--- src/rtl/airi5c_wb_writeback.sv ---
// Writeback stage: picks the result source, aligns load data, sequences 64-bit
// PCPI results as two writes and drives the registered register-file write port.
module airi5c_wb_writeback #(
  parameter int XPR_LEN        = 32,
  parameter int MEM_TYPE_WIDTH = 3
) (
  input  logic                      clk_i,
  input  logic                      rst_i,
  input  logic                      prev_killed_WB_i,
  input  logic                      had_ex_WB_i,
  input  logic                      wb_en_i,
  input  logic [1:0]                wb_src_sel_i,
  input  logic [XPR_LEN-1:0]        inst_wb_i,
  input  logic [XPR_LEN-1:0]        alu_out_wb_i,
  input  logic [XPR_LEN-1:0]        csr_rdata_wb_i,
  input  logic [MEM_TYPE_WIDTH-1:0] dmem_type_wb_i,
  input  logic [XPR_LEN-1:0]        dmem_rdata_i,
  input  logic                      dmem_rvalid_i,
  input  logic [XPR_LEN-1:0]        pcpi_rd_wb_i,
  input  logic [XPR_LEN-1:0]        pcpi_rd2_wb_i,
  input  logic                      pcpi_use_rd64_wb_i,
  output logic                      stall_WB_o,
  output logic                      rf_we_o,
  output logic [4:0]                rf_waddr_o,
  output logic [XPR_LEN-1:0]        rf_wdata_o,
  output logic                      retire_o
);

  localparam logic [1:0] SRC_ALU  = 2'd0;
  localparam logic [1:0] SRC_MEM  = 2'd1;
  localparam logic [1:0] SRC_CSR  = 2'd2;
  localparam logic [1:0] SRC_PCPI = 2'd3;

  localparam logic [MEM_TYPE_WIDTH-1:0] MT_LB  = MEM_TYPE_WIDTH'(0);
  localparam logic [MEM_TYPE_WIDTH-1:0] MT_LH  = MEM_TYPE_WIDTH'(1);
  localparam logic [MEM_TYPE_WIDTH-1:0] MT_LW  = MEM_TYPE_WIDTH'(2);
  localparam logic [MEM_TYPE_WIDTH-1:0] MT_LBU = MEM_TYPE_WIDTH'(4);
  localparam logic [MEM_TYPE_WIDTH-1:0] MT_LHU = MEM_TYPE_WIDTH'(5);

  typedef enum logic [1:0] {
    ST_IDLE     = 2'd0,
    ST_WAIT_MEM = 2'd1,
    ST_WRITE_HI = 2'd2
  } state_t;

  // Extract and extend the addressed byte/half; unknown types pass the raw word.
  function automatic logic [XPR_LEN-1:0] load_align(
    input logic [MEM_TYPE_WIDTH-1:0] mtype,
    input logic [1:0]                off,
    input logic [XPR_LEN-1:0]        rdata
  );
    logic [7:0]         byte_v;
    logic [15:0]        half_v;
    logic [XPR_LEN-1:0] res_v;
    byte_v = rdata[{off, 3'b000} +: 8];
    half_v = off[1] ? rdata[31:16] : rdata[15:0];
    case (mtype)
      MT_LB:   res_v = {{(XPR_LEN-8){byte_v[7]}}, byte_v};
      MT_LBU:  res_v = {{(XPR_LEN-8){1'b0}}, byte_v};
      MT_LH:   res_v = {{(XPR_LEN-16){half_v[15]}}, half_v};
      MT_LHU:  res_v = {{(XPR_LEN-16){1'b0}}, half_v};
      MT_LW:   res_v = rdata;
      default: res_v = rdata;
    endcase
    return res_v;
  endfunction

  state_t             state_r;
  state_t             next_state_s;
  logic               valid_s;
  logic [4:0]         rd_s;
  logic [XPR_LEN-1:0] load_data_s;
  logic               stall_s;
  logic               we_s;
  logic [4:0]         waddr_s;
  logic [XPR_LEN-1:0] wdata_s;
  logic               retire_s;
  logic               hi_load_s;
  logic [4:0]         hi_addr_r;
  logic [XPR_LEN-1:0] hi_data_r;
  logic               rf_we_r;
  logic [4:0]         rf_waddr_r;
  logic [XPR_LEN-1:0] rf_wdata_r;
  logic               retire_r;
  logic               unused_inst_bits_s;

  assign valid_s            = ~prev_killed_WB_i & ~had_ex_WB_i;
  assign rd_s               = inst_wb_i[11:7];
  assign load_data_s        = load_align(dmem_type_wb_i, alu_out_wb_i[1:0], dmem_rdata_i);
  assign unused_inst_bits_s = ^{inst_wb_i[XPR_LEN-1:12], inst_wb_i[6:0]};

  // Writeback decision: next state, stall and the write to capture this cycle.
  always_comb begin
    next_state_s = state_r;
    stall_s      = 1'b0;
    we_s         = 1'b0;
    waddr_s      = 5'd0;
    wdata_s      = {XPR_LEN{1'b0}};
    retire_s     = 1'b0;
    hi_load_s    = 1'b0;
    case (state_r)
      ST_IDLE: begin
        if (!valid_s) begin
          retire_s = 1'b0;
        end else if (!wb_en_i) begin
          retire_s = 1'b1;
        end else begin
          waddr_s = rd_s;
          case (wb_src_sel_i)
            SRC_ALU: begin
              we_s     = 1'b1;
              wdata_s  = alu_out_wb_i;
              retire_s = 1'b1;
            end
            SRC_CSR: begin
              we_s     = 1'b1;
              wdata_s  = csr_rdata_wb_i;
              retire_s = 1'b1;
            end
            SRC_MEM: begin
              if (dmem_rvalid_i) begin
                we_s     = 1'b1;
                wdata_s  = load_data_s;
                retire_s = 1'b1;
              end else begin
                stall_s      = 1'b1;
                next_state_s = ST_WAIT_MEM;
              end
            end
            SRC_PCPI: begin
              we_s    = 1'b1;
              wdata_s = pcpi_rd_wb_i;
              // Low half goes out now; the retire travels with the high half.
              if (pcpi_use_rd64_wb_i) begin
                stall_s      = 1'b1;
                hi_load_s    = 1'b1;
                next_state_s = ST_WRITE_HI;
              end else begin
                retire_s = 1'b1;
              end
            end
            default: begin
              we_s = 1'b0;
            end
          endcase
        end
      end
      ST_WAIT_MEM: begin
        if (dmem_rvalid_i) begin
          we_s         = 1'b1;
          waddr_s      = rd_s;
          wdata_s      = load_data_s;
          retire_s     = 1'b1;
          next_state_s = ST_IDLE;
        end else begin
          stall_s = 1'b1;
        end
      end
      ST_WRITE_HI: begin
        we_s         = 1'b1;
        waddr_s      = hi_addr_r;
        wdata_s      = hi_data_r;
        retire_s     = 1'b1;
        next_state_s = ST_IDLE;
      end
      default: begin
        next_state_s = ST_IDLE;
      end
    endcase
  end

  // State, captured high-half and registered register-file port.
  always_ff @(posedge clk_i or posedge rst_i) begin
    if (rst_i) begin
      state_r    <= ST_IDLE;
      hi_addr_r  <= 5'd0;
      hi_data_r  <= {XPR_LEN{1'b0}};
      rf_we_r    <= 1'b0;
      rf_waddr_r <= 5'd0;
      rf_wdata_r <= {XPR_LEN{1'b0}};
      retire_r   <= 1'b0;
    end else begin
      state_r    <= next_state_s;
      rf_we_r    <= we_s & (waddr_s != 5'd0);
      rf_waddr_r <= waddr_s;
      rf_wdata_r <= wdata_s;
      retire_r   <= retire_s;
      if (hi_load_s) begin
        hi_addr_r <= rd_s + 5'd1;
        hi_data_r <= pcpi_rd2_wb_i;
      end else begin
        hi_addr_r <= hi_addr_r;
        hi_data_r <= hi_data_r;
      end
    end
  end

  assign stall_WB_o = stall_s & ~rst_i;
  assign rf_we_o    = rf_we_r;
  assign rf_waddr_o = rf_waddr_r;
  assign rf_wdata_o = rf_wdata_r;
  assign retire_o   = retire_r;

endmodule

--- config.mk ---
export PLATFORM = asap7
export DESIGN_NAME = airi5c_wb_writeback
export DESIGN_NICKNAME = d
export VERILOG_FILES = /design/src/rtl/airi5c_wb_writeback.sv
export SDC_FILE = /design/constraint.sdc
export NUM_CORES = 1
export LEC_CHECK = 0
export BUFFER_PORTS_ARGS = -buffer_cell BUFx2_ASAP7_75t_R
export CAP_MARGIN = 20
export CORE_MARGIN = 1.5
export CORE_UTILIZATION = 35
export CORNER = TC
export CTS_CLUSTER_SIZE = 12
export DETAILED_ROUTE_END_ITERATION = 7
export PLACE_DENSITY = 0.67
export SLEW_MARGIN = 20
export SYNTH_ARGS = -nofsm -noshare
export SYNTH_HDL_FRONTEND = slang
export SYNTH_SLANG_ARGS = --single-unit
--- constraint.sdc ---
# times in ps, capacitances in fF
create_clock -name clk_i -period 550 [get_ports clk_i]
set_input_delay 82.5 -clock clk_i [delete_from_list [all_inputs] [get_ports clk_i]]
set_output_delay 82.5 -clock clk_i [all_outputs]
set_load 1 [all_outputs]
==> results of run 1 <==
through the flow:
stage	setup WS (ps)	hold WS, ps	power [W]
after global placement	138	58.1	0.000289
after floorplan	230	56.0	0.000253
after detailed placement	137	58.9	0.000290
after CTS	113	35.9	0.000395
after global routing	99.1	32.9	0.000407
final	113	37.5	0.000393
cell usage after synthesis, types with 2 or more instances:
cell	n	area [um2]
BUFx6f	3	0.437
OR5x1	12	1.40
OA211x2	20	2.33
BUFx3	7	0.612
BUFx2	39	2.84
AO32x1	21	2.45
AND3x1	20	1.75
AND2x2	46	4.02
AOI21x1	2	0.233
DFFASRHQNx1	78	29.6
INVx1	85	3.72
OA21x2	66	6.74
NOR2x1	10	0.875
AO222x2	12	2.10
AO221x1	27	3.94
AO22x1	15	1.97
AND4x1	2	0.204
XNOR2x2	2	0.321
OA22x2	8	1.17
NAND2x1	10	0.875
OR3x1	19	1.66
OR2x2	32	2.80
AO21x1	43	3.76
sequential cells by signal, summed over array words and instances (netlist names):
name / count
rf_we_o: 1
retire_o: 1
hi_addr_r: 5
rf_waddr_o: 5
state_r: 2
hi_data_r: 32
rf_wdata_o: 32
metal layers:
metal / track usage [%] / up-vias
M1: - / 2550
M2: 20.4 / 3817
M3: 16.6 / 573
M4: 4.91 / 155
M5: 5.20 / 6
M6: 0 / 0
M7: 0 / -
placed cells by master (no fill, tap or decap), drive strengths merged:
cell / count
BUF: 237
INV: 89
DFFASRHQN: 78
TIEHI: 78
OA21: 66
AND2: 47
AO21: 44
OR2: 32
AO221: 27
AO32: 21
OA211: 20
AND3: 20
OR3: 19
AO22: 15
AO222: 12
OR5: 12
NOR2: 10
NAND2: 10
OA22: 8
AND4: 2
XNOR2: 2
AOI21: 2
NAND3: 1
OA33: 1
OR4: 1
path summary, 6_finish.rpt:
check | startpoint | end | slack, ps
hold / removal | rst_i | hi_addr_r[0] | 37
setup reg to reg | state_r[0] | hi_data_r[7] | 165
hold reg to reg | hi_addr_r[2] | hi_addr_r[2] | 58
setup / recovery | state_r[0] | stall_WB_o | 113
min in group clk_i | pcpi_rd2_wb_i[11] | hi_data_r[11] | 38
max in group asynchronous | rst_i | hi_data_r[4] | 443
logic make-up (layout without fill, tap and decap cells):
family          count (synthesis)  after routing
compound gates                216            216
xor+xnor                        2              2
buf+inv                       135            326
flops                          78             78
other cells                     1             78
simple gates                  154            154
power groups by stage:
| stage | Combinational (W) | Sequential [W] | Clock (W) |
|---|---|---|---|
| after floorplan | 0.0000906 | 0.000162 | 0 |
| after global placement | 0.000126 | 0.000163 | 0 |
| after detailed placement | 0.000127 | 0.000163 | 0 |
| after CTS | 0.000128 | 0.000159 | 0.000107 |
| after global routing | 0.000135 | 0.000160 | 0.000112 |
| final | 0.000128 | 0.000159 | 0.000106 |
layout make-up:
| cell class | instances | area (um2) | area share, % |
|---|---|---|---|
| Tie cell | 78 | 3.41 | 3.50 |
| Clock inverter | 3 | 0.219 | 0.225 |
| Tap cell | 108 | 3.15 | 3.23 |
| Sequential cell | 78 | 29.6 | 30.4 |
| Clock buffer | 12 | 1.37 | 1.41 |
| Inverter | 86 | 3.79 | 3.89 |
| Multi-Input combinational cell | 372 | 39.2 | 40.3 |
| Timing Repair Buffer | 225 | 16.6 | 17.0 |
tightest hold or removal path, stage by stage:
cell and delay, ps:
BUFx2 17, INVx2 7, BUFx6f 34
==> metrics.csv, run 1 <==
metric,value,unit
drt_iter0_drc,178,
hold_buffers,0,
slew_violations,0,
status,finished clean,
power_density,4040,mW/mm2
grt_pass1_vias,6488,
syn_area_per_cell,0.131,um2
initial_core_util,35.6,%
p_int,0.000267,W
ys_seq_elements,78,
gp_congestion,0.569,
max_freq,2290,MHz
clk_pin_slew,23,ps
wl_m2,894,um
finClkSkew,3.94,ps
cp.required,468,ps
io_buffers,216,
rsz0062_at_grt,false,
areaGrowthSynthToFinish,27.2,%
synthAdderAreaFrac,0,%
cp_slowest_stage_delay,94,ps
maxCapViolations,0,
drc,0,
setup-tns-final,0,ps
syn_inst,586,
fp.dieArea,316,um2
synth_flop_cell,DFFASRHQNx1,
fin_crit_sh,79.5,%
period_needed,437,ps
slowest_stage,DFFASRHQNx1,
ys_seq_area_share,38.6,%
dp_cells,947,
p_sw_share,32.1,%
core-area,215,um2
wl_m4,351,um
final_cells,962,
cts_buffers,9,
clock-sinks,78,
async_flop_share,100,%
hold_viol,0,
cp_num_buf_inv,2,
cts_root_buf,BUFx4,
synth_comb_area_leader,compound AO/OA/AOI/OAI gates,
die_w,17.8,um
synth_xor_area_share,0.419,%
worstMarginPinSlew,190,ps
place_hpwl,1.92,mm
setup_violations,0,
num_vias,7101,
synth-compound-area-share,32.6,%
postRouteAntennaNets,0,
start_kind,flip-flop,
die_h,17.8,um
fp-row-count,54,
worstHoldPathType,input pin to asynchronous set/reset pin,
cts_tree,built,
path_cells,AND2x4 -> AND3x1 -> INVx1 -> OA33x2 -> NOR2x1 -> BUFx2,
stdcell_area,97.4,um2
routedWlPerCell,2.66,um
wl,2.56,mm
htreeDepth,3,
n_antenna_cell,0,
dr.pass1.iters,4,
nFillCells,1228,
grt_max_degree,79,
synthSimpleGateAreaFrac,18.3,%
slew_headroom,40.6,%
grt_use_total,9.45,%
post-route-util,45.3,%
p_leak,72.4,nW
via_per_inst,7.38,
critPathCaptureType,primary output,
drive_gt1_share,50.5,%
num-nets-final,1054,
crit_type,flip-flop to primary output,
p_comb_share,32.6,%
grt_pass1_wl,3.72,mm
arrival,355,ps
irDropWorstVdd,1.63,mV
postPlaceCellArea,95.8,um2
grt-ovfl-total,0,
clk_latency,65,ps
max-clock-path-buffers,2,
p_clk_share,27.0,%
m3_length,1.09,mm
netlist_area,76.5,um2
cp.depth,6,
critPathMaxFanout,15,
p_seq_share,40.5,%
cts_resized,0,
p_switching,0.000126,W
ios,244,
cts_setup_buffers,0,
synth_warnings,1,
ff2ff_path_depth,6,
synth_cell_type_count,30,
crit_family,simple AND/OR/NAND/NOR gates,
Note: power is estimated with default switching activity, not from simulation.
==> run 2, diff against run 1 <==
==> constraint.sdc (replaced) <==
# times in ps, capacitances in fF
create_clock -name clk_i -period 445 [get_ports clk_i]
set_input_delay 66.75 -clock clk_i [delete_from_list [all_inputs] [get_ports clk_i]]
set_output_delay 66.75 -clock clk_i [all_outputs]
set_load 1 [all_outputs]
==> run 2 against run 1 <==
Global-route usage about the same. Sequential share of layout area down 0.24 points. Largest cell class unchanged. Clock skew is essentially flat. Critical path type unchanged.
==> metrics.csv, run 2 (synthesized netlist as in run 1, its figures left out) <==
metric,value,unit,change
crit_family,simple AND/OR/NAND/NOR gates,,
wl,2.56,mm,about the same
nFillCells,1247,,+1.5%
initial_core_util,35.6,%,unchanged
grt_max_degree,47,,-41%
grt_use_total,9.49,%,+0.044 points
setup_violations,0,,unchanged
max-clock-path-buffers,2,,unchanged
hold_buffers,0,,unchanged
cp.required,378,ps,-89 ps
postRouteAntennaNets,0,,unchanged
power_density,5200,mW/mm2,+29%
finClkSkew,3.98,ps,+0.0383 ps
postPlaceCellArea,96.1,um2,+0.37%
core-area,215,um2,unchanged
gp_congestion,0.565,,-0.76%
place_hpwl,1.95,mm,+1.6%
via_per_inst,7.33,,-0.69%
cts_setup_buffers,0,,unchanged
drive_gt1_share,50.8,%,+0.29 points
num-nets-final,1058,,+0.38%
ios,244,,unchanged
p_leak,73.7,nW,+1.9%
clock-sinks,78,,unchanged
maxCapViolations,0,,unchanged
cts_resized,0,,unchanged
cts_buffers,9,,unchanged
mostFrequentLayoutCell,BUFx2,,
critPathCaptureType,primary output,,
routedWlPerCell,2.64,um,-0.56%
max_freq,2470,MHz,
slowest_stage,AND3x1,,
clk_latency,64,ps,about the same
fin_crit_sh,91.1,%,
crit_type,flip-flop to primary output,,
areaGrowthSynthToFinish,28.2,%,
irDropWorstVdd,1.80,mV,+10%
worstHoldPathType,input pin to flip-flop,,
final_cells,967,,+0.52%
grt_pass1_wl,3.73,mm,+0.27%
drc,0,,unchanged
status,finished clean,,
setup-tns-final,0,ps,unchanged
critPathMaxFanout,15,,unchanged
slew_violations,0,,unchanged
power,0.000510,W,+30%
stdcell_area,98.1,um2,+0.81%
period_needed,405,ps,
fp.dieArea,316,um2,unchanged
n_antenna_cell,0,,unchanged
htreeDepth,3,,unchanged
num_vias,7089,,-0.17%
grt-ovfl-total,0,,unchanged
rsz0062_at_grt,false,,
arrival,339,ps,-16 ps
die_w,17.8,um,unchanged
cp_num_buf_inv,3,,+1
slew_headroom,42.5,%,+1.9 points
grt_pass1_vias,6472,,-0.25%
cts_tree,built,,
drt_iter0_drc,160,,-10%
cts_root_buf,BUFx4,,
hold_viol,0,,unchanged
final_cell_mix,"BUFx2 (217), INVx1 (84), DFFASRHQNx1 (78), TIEHIx1 (78), OA21x2 (66)",,
dp_cells,951,,+0.42%
fp-row-count,54,,unchanged
die_h,17.8,um,unchanged
worstMarginPinSlew,184,ps,-5.93 ps
io_buffers,216,,unchanged
path_cells,BUFx3 -> AND2x4 -> AND3x1 -> INVx1 -> OA33x2 -> NOR2x1 -> BUFx2,,
clk_pin_slew,24,ps,about the same
start_kind,flip-flop,,
dr.pass1.iters,4,,unchanged
cp_slowest_stage_delay,71,ps,-24 ps
## run 2: routing by layer
| metal | up-vias | wire length (um) | GRT usage (%) |
|---|---|---|---|
| M1 | 2559 | - | - |
| M2 | 3793 | 876 | 20.0 |
| M3 | 581 | 1100 | 17.0 |
| M4 | 152 | 363 | 5.10 |
| M5 | 4 | 216 | 5.00 |
| M6 | 0 | 0 | 0 |
| M7 | - | 0 | 0 |
## run 2: power breakdown
group	internal (W)	switching, W
sequential	0.000187	0.00000955
combinational	0.0000855	0.0000738
clock	0.0000824	0.0000717
total	0.000355	0.000155
## run 2: through the flow
stage	hold slack, ps	worst slack, ps	utilization [%]
6_report	23.7	39.7	45.7
5_1_grt	17.5	22.9	45.7
4_1_cts	20.6	37.8	45.7
3_5_place_dp	59.2	78.1	44.7
3_3_place_gp	58.4	79.0	44.7
2_1_floorplan	56.0	143	-
## run 2: layout make-up
| type | count | area [um2] | share of cell area, % |
|---|---|---|---|
| timing repair buffer | 229 | 16.9 | 17.3 |
| tap | 108 | 3.15 | 3.21 |
| inverter | 86 | 3.79 | 3.86 |
| tie | 78 | 3.41 | 3.48 |
| clock inverter | 1 | 0.0729 | 0.0743 |
| clock buffer | 15 | 1.95 | 1.99 |
| multi-input combinational | 372 | 39.2 | 40.0 |
| sequential | 78 | 29.6 | 30.1 |
## run 2: worst register-to-register path, delay by kind of cell, from the launching register on
kind,cells,stage delay [ps]
compound gates,3,163
flops,1,57
simple gates,2,95
buf+inv,1,29
## run 2: final timing paths
check	cells after the start	from	slack, ps	to
worst max register to register	6	state_r[0]	84	rf_wdata_o[11]
worst min-delay path	2	pcpi_rd2_wb_i[8]	24	hi_data_r[8]
max in group asynchronous	3	rst_i	300	hi_data_r[4]
worst max-delay path	7	state_r[0]	40	stall_WB_o
worst min register to register	1	hi_addr_r[2]	59	hi_addr_r[2]
min in group asynchronous	2	rst_i	33	rf_waddr_o[3]
==> run 3, diff against run 2 <==
--- a/config.mk
+++ b/config.mk
@@ -8,11 +8,11 @@
 export BUFFER_PORTS_ARGS = -buffer_cell BUFx2_ASAP7_75t_R
 export CAP_MARGIN = 20
 export CORE_MARGIN = 1.5
-export CORE_UTILIZATION = 35
+export CORE_UTILIZATION = 30
 export CORNER = TC
 export CTS_CLUSTER_SIZE = 12
 export DETAILED_ROUTE_END_ITERATION = 7
-export PLACE_DENSITY = 0.67
+export PLACE_DENSITY = 0.6
 export SLEW_MARGIN = 20
 export SYNTH_ARGS = -nofsm -noshare
 export SYNTH_HDL_FRONTEND = slang
==> constraint.sdc (replaced) <==
# times in ps, capacitances in fF
create_clock -name clk_i -period 510 [get_ports clk_i]
set_input_delay 76.5 -clock clk_i [delete_from_list [all_inputs] [get_ports clk_i]]
set_output_delay 76.5 -clock clk_i [all_outputs]
set_load 1 [all_outputs]
==> run 3 against run 2 <==
Die area up 14%. Sequential cell count unchanged. Core utilization down 6.3 points. Total power decreased by 11%. Largest cell class unchanged. Setup slack improved by 77 ps. Clock power down 8%. Clock skew up 0.18 ps. Critical path depth decreased by 1. Via count is essentially flat. Clock-buffer cell count down 1. Sequential power shrank 13%. Cell count rose by 0.62%.
==> metrics.csv, run 3 (synthesized netlist as in run 1, its figures left out) <==
metric,value,unit,change
worstHoldStart,pcpi_rd2_wb_i[13],,
htreeDepth,3,,unchanged
place_hpwl,2.04,mm,+4.7%
crit_family,flip-flops,,
post-route-util,39.4,%,-6.3 points
max-clock-path-buffers,2,,unchanged
grt.busiest_layer,M2,,
worstMarginPinSlew,224,ps,+39.7 ps
slowest_stage,DFFASRHQNx1,,
p_switching,0.000141,W,-8.8%
dr.pass1.iters,4,,unchanged
seq_area,29.6,um2,unchanged
max_freq,2540,MHz,
slew_headroom,30.1,%,-12 points
use_m4,4.01,%,-1.1 points
mostFrequentLayoutCell,BUFx2,,
core-area,249,um2,+16%
worstHoldPathType,input pin to flip-flop,,
cp_slowest_stage_delay,96,ps,+25 ps
p_sw_share,31.3,%,+0.87 points
num_vias,7087,,-0.028%
setup-tns-final,0,ps,unchanged
maxCapViolations,0,,unchanged
grtUsagem3,15.6,%,-1.5 points
n_antenna_cell,0,,unchanged
ios,244,,unchanged
io_buffers,216,,unchanged
arrival,317,ps,-21 ps
p_leak,73.6,nW,-0.13%
start_kind,flip-flop,,
final_cell_mix,"BUFx2 (216), INVx1 (84), DFFASRHQNx1 (78), TIEHIx1 (78), OA21x2 (66)",,
clk_latency,67,ps,+2 ps
num-nets-final,1056,,-0.19%
use_m2,19.0,%,-1.1 points
die_w,19.0,um,+6.7%
drc,0,,unchanged
p_int,0.000311,W,-12%
m3_length,1.14,mm,+3.9%
finClkSkew,4.17,ps,+0.184 ps
cts_setup_buffers,0,,unchanged
clock-sinks,78,,unchanged
power,0.000452,W,-11%
period_needed,394,ps,
slew_violations,0,,unchanged
critPathMaxFanout,10,,-5
r2r_start,state_r[0],,
wl_m2,999,um,+14%
cts_buffers,9,,unchanged
areaGrowthSynthToFinish,28.4,%,
grt_use_total,8.76,%,-0.74 points
fin_crit_sh,77.2,%,
crit_start,state_r[0],,
grt_pass1_vias,6503,,+0.48%
crit_type,flip-flop to primary output,,
wl,2.70,mm,+5.8%
power_density,4600,mW/mm2,-11%
setup_violations,0,,unchanged
drive_gt1_share,50.6,%,-0.11 points
initial_core_util,30.7,%,-4.9 points
wl_m4,318,um,-12%
p_clk_share,31.4,%,+1.2 points
dp_cells,957,,+0.63%
die_h,19.0,um,+6.7%
multi_input_area,39.2,um2,unchanged
drt_iter0_drc,197,,+23%
path_cells,AND2x4 -> AND3x1 -> INVx1 -> OA33x2 -> NOR2x1 -> BUFx2,,
cp_num_buf_inv,2,,-1
grt-ovfl-total,0,,unchanged
status,finished clean,,
nFillCells,1384,,+11%
p_comb_share,30.6,%,-0.6 points
via_per_inst,7.28,,-0.64%
cts_resized,0,,unchanged
fp-row-count,58,,+7.4%
critPathCaptureType,primary output,,
cp.required,434,ps,+55 ps
cts_root_buf,BUFx4,,
routedWlPerCell,2.78,um,+5.1%
p_seq_share,37.9,%,-0.6 points
gp_congestion,0.548,,-3.0%
fp.dieArea,360,um2,+14%
whs,30.0,ps,+6.32 ps
hold_buffers,0,,unchanged
grt_max_degree,79,,+68%
irDropWorstVdd,1.25,mV,-31%
final_cells,973,,+0.62%
hold_viol,0,,unchanged
rsz0062_at_grt,false,,
clk_pin_slew,26,ps,about the same
postRouteAntennaNets,0,,unchanged
cts_tree,built,,
grt_pass1_wl,3.88,mm,+4.0%
run 3: path summary, 6_finish.rpt:
kind	cells after the start	to	slack [ps]
setup reg to reg	6	rf_wdata_o[8]	144
hold / removal	2	hi_data_r[13]	30
max in group asynchronous	3	rf_wdata_o[24]	393
min in group asynchronous	3	rf_we_o	37
hold reg to reg	1	hi_addr_r[2]	57
setup / recovery	6	stall_WB_o	116
run 3: through the flow:
| stage | cell area (um2) | worst slack (ps) |
|---|---|---|
| floorplan | 79.9 | 198 |
| global placement | 96.2 | 106 |
| global route | 98.3 | 104 |
| detailed placement | 96.2 | 104 |
| CTS | 98.3 | 116 |
| finish | 98.3 | 116 |
run 3: power by group through the flow:
stage	Combinational, W	Clock, W	Sequential (W)
3_5_place_dp	0.000138	0	0.000176
5_1_grt	0.000146	0.000149	0.000173
3_3_place_gp	0.000137	0	0.000175
6_report	0.000138	0.000142	0.000172
4_1_cts	0.000138	0.000143	0.000172
2_1_floorplan	0.0000977	0	0.000175
run 3: routing by layer:
layer | part of all wire, % | vias to the layer above
M5 | 9.0 | 2
M1 | - | 2555
M4 | 12 | 137
M3 | 42 | 564
M6 | 0 | 0
M7 | 0 | -
M2 | 37 | 3829
run 3: worst reg2reg max path, stage delays in order, from the launching register on:
cell and delay [ps]:
DFFASRHQNx1 96, INVx1 31, AND3x1 29, BUFx3 36, AO21x1 83, OA21x2 46, AO221x1 27
run 3: layout make-up:
class	instances	area share, %
Tie cell	78	3.47
Inverter	86	3.86
Multi-Input combinational cell	372	39.9
Sequential cell	78	30.1
Clock buffer	14	1.94
Tap cell	116	3.44
Timing Repair Buffer	227	17.1
Clock inverter	2	0.208
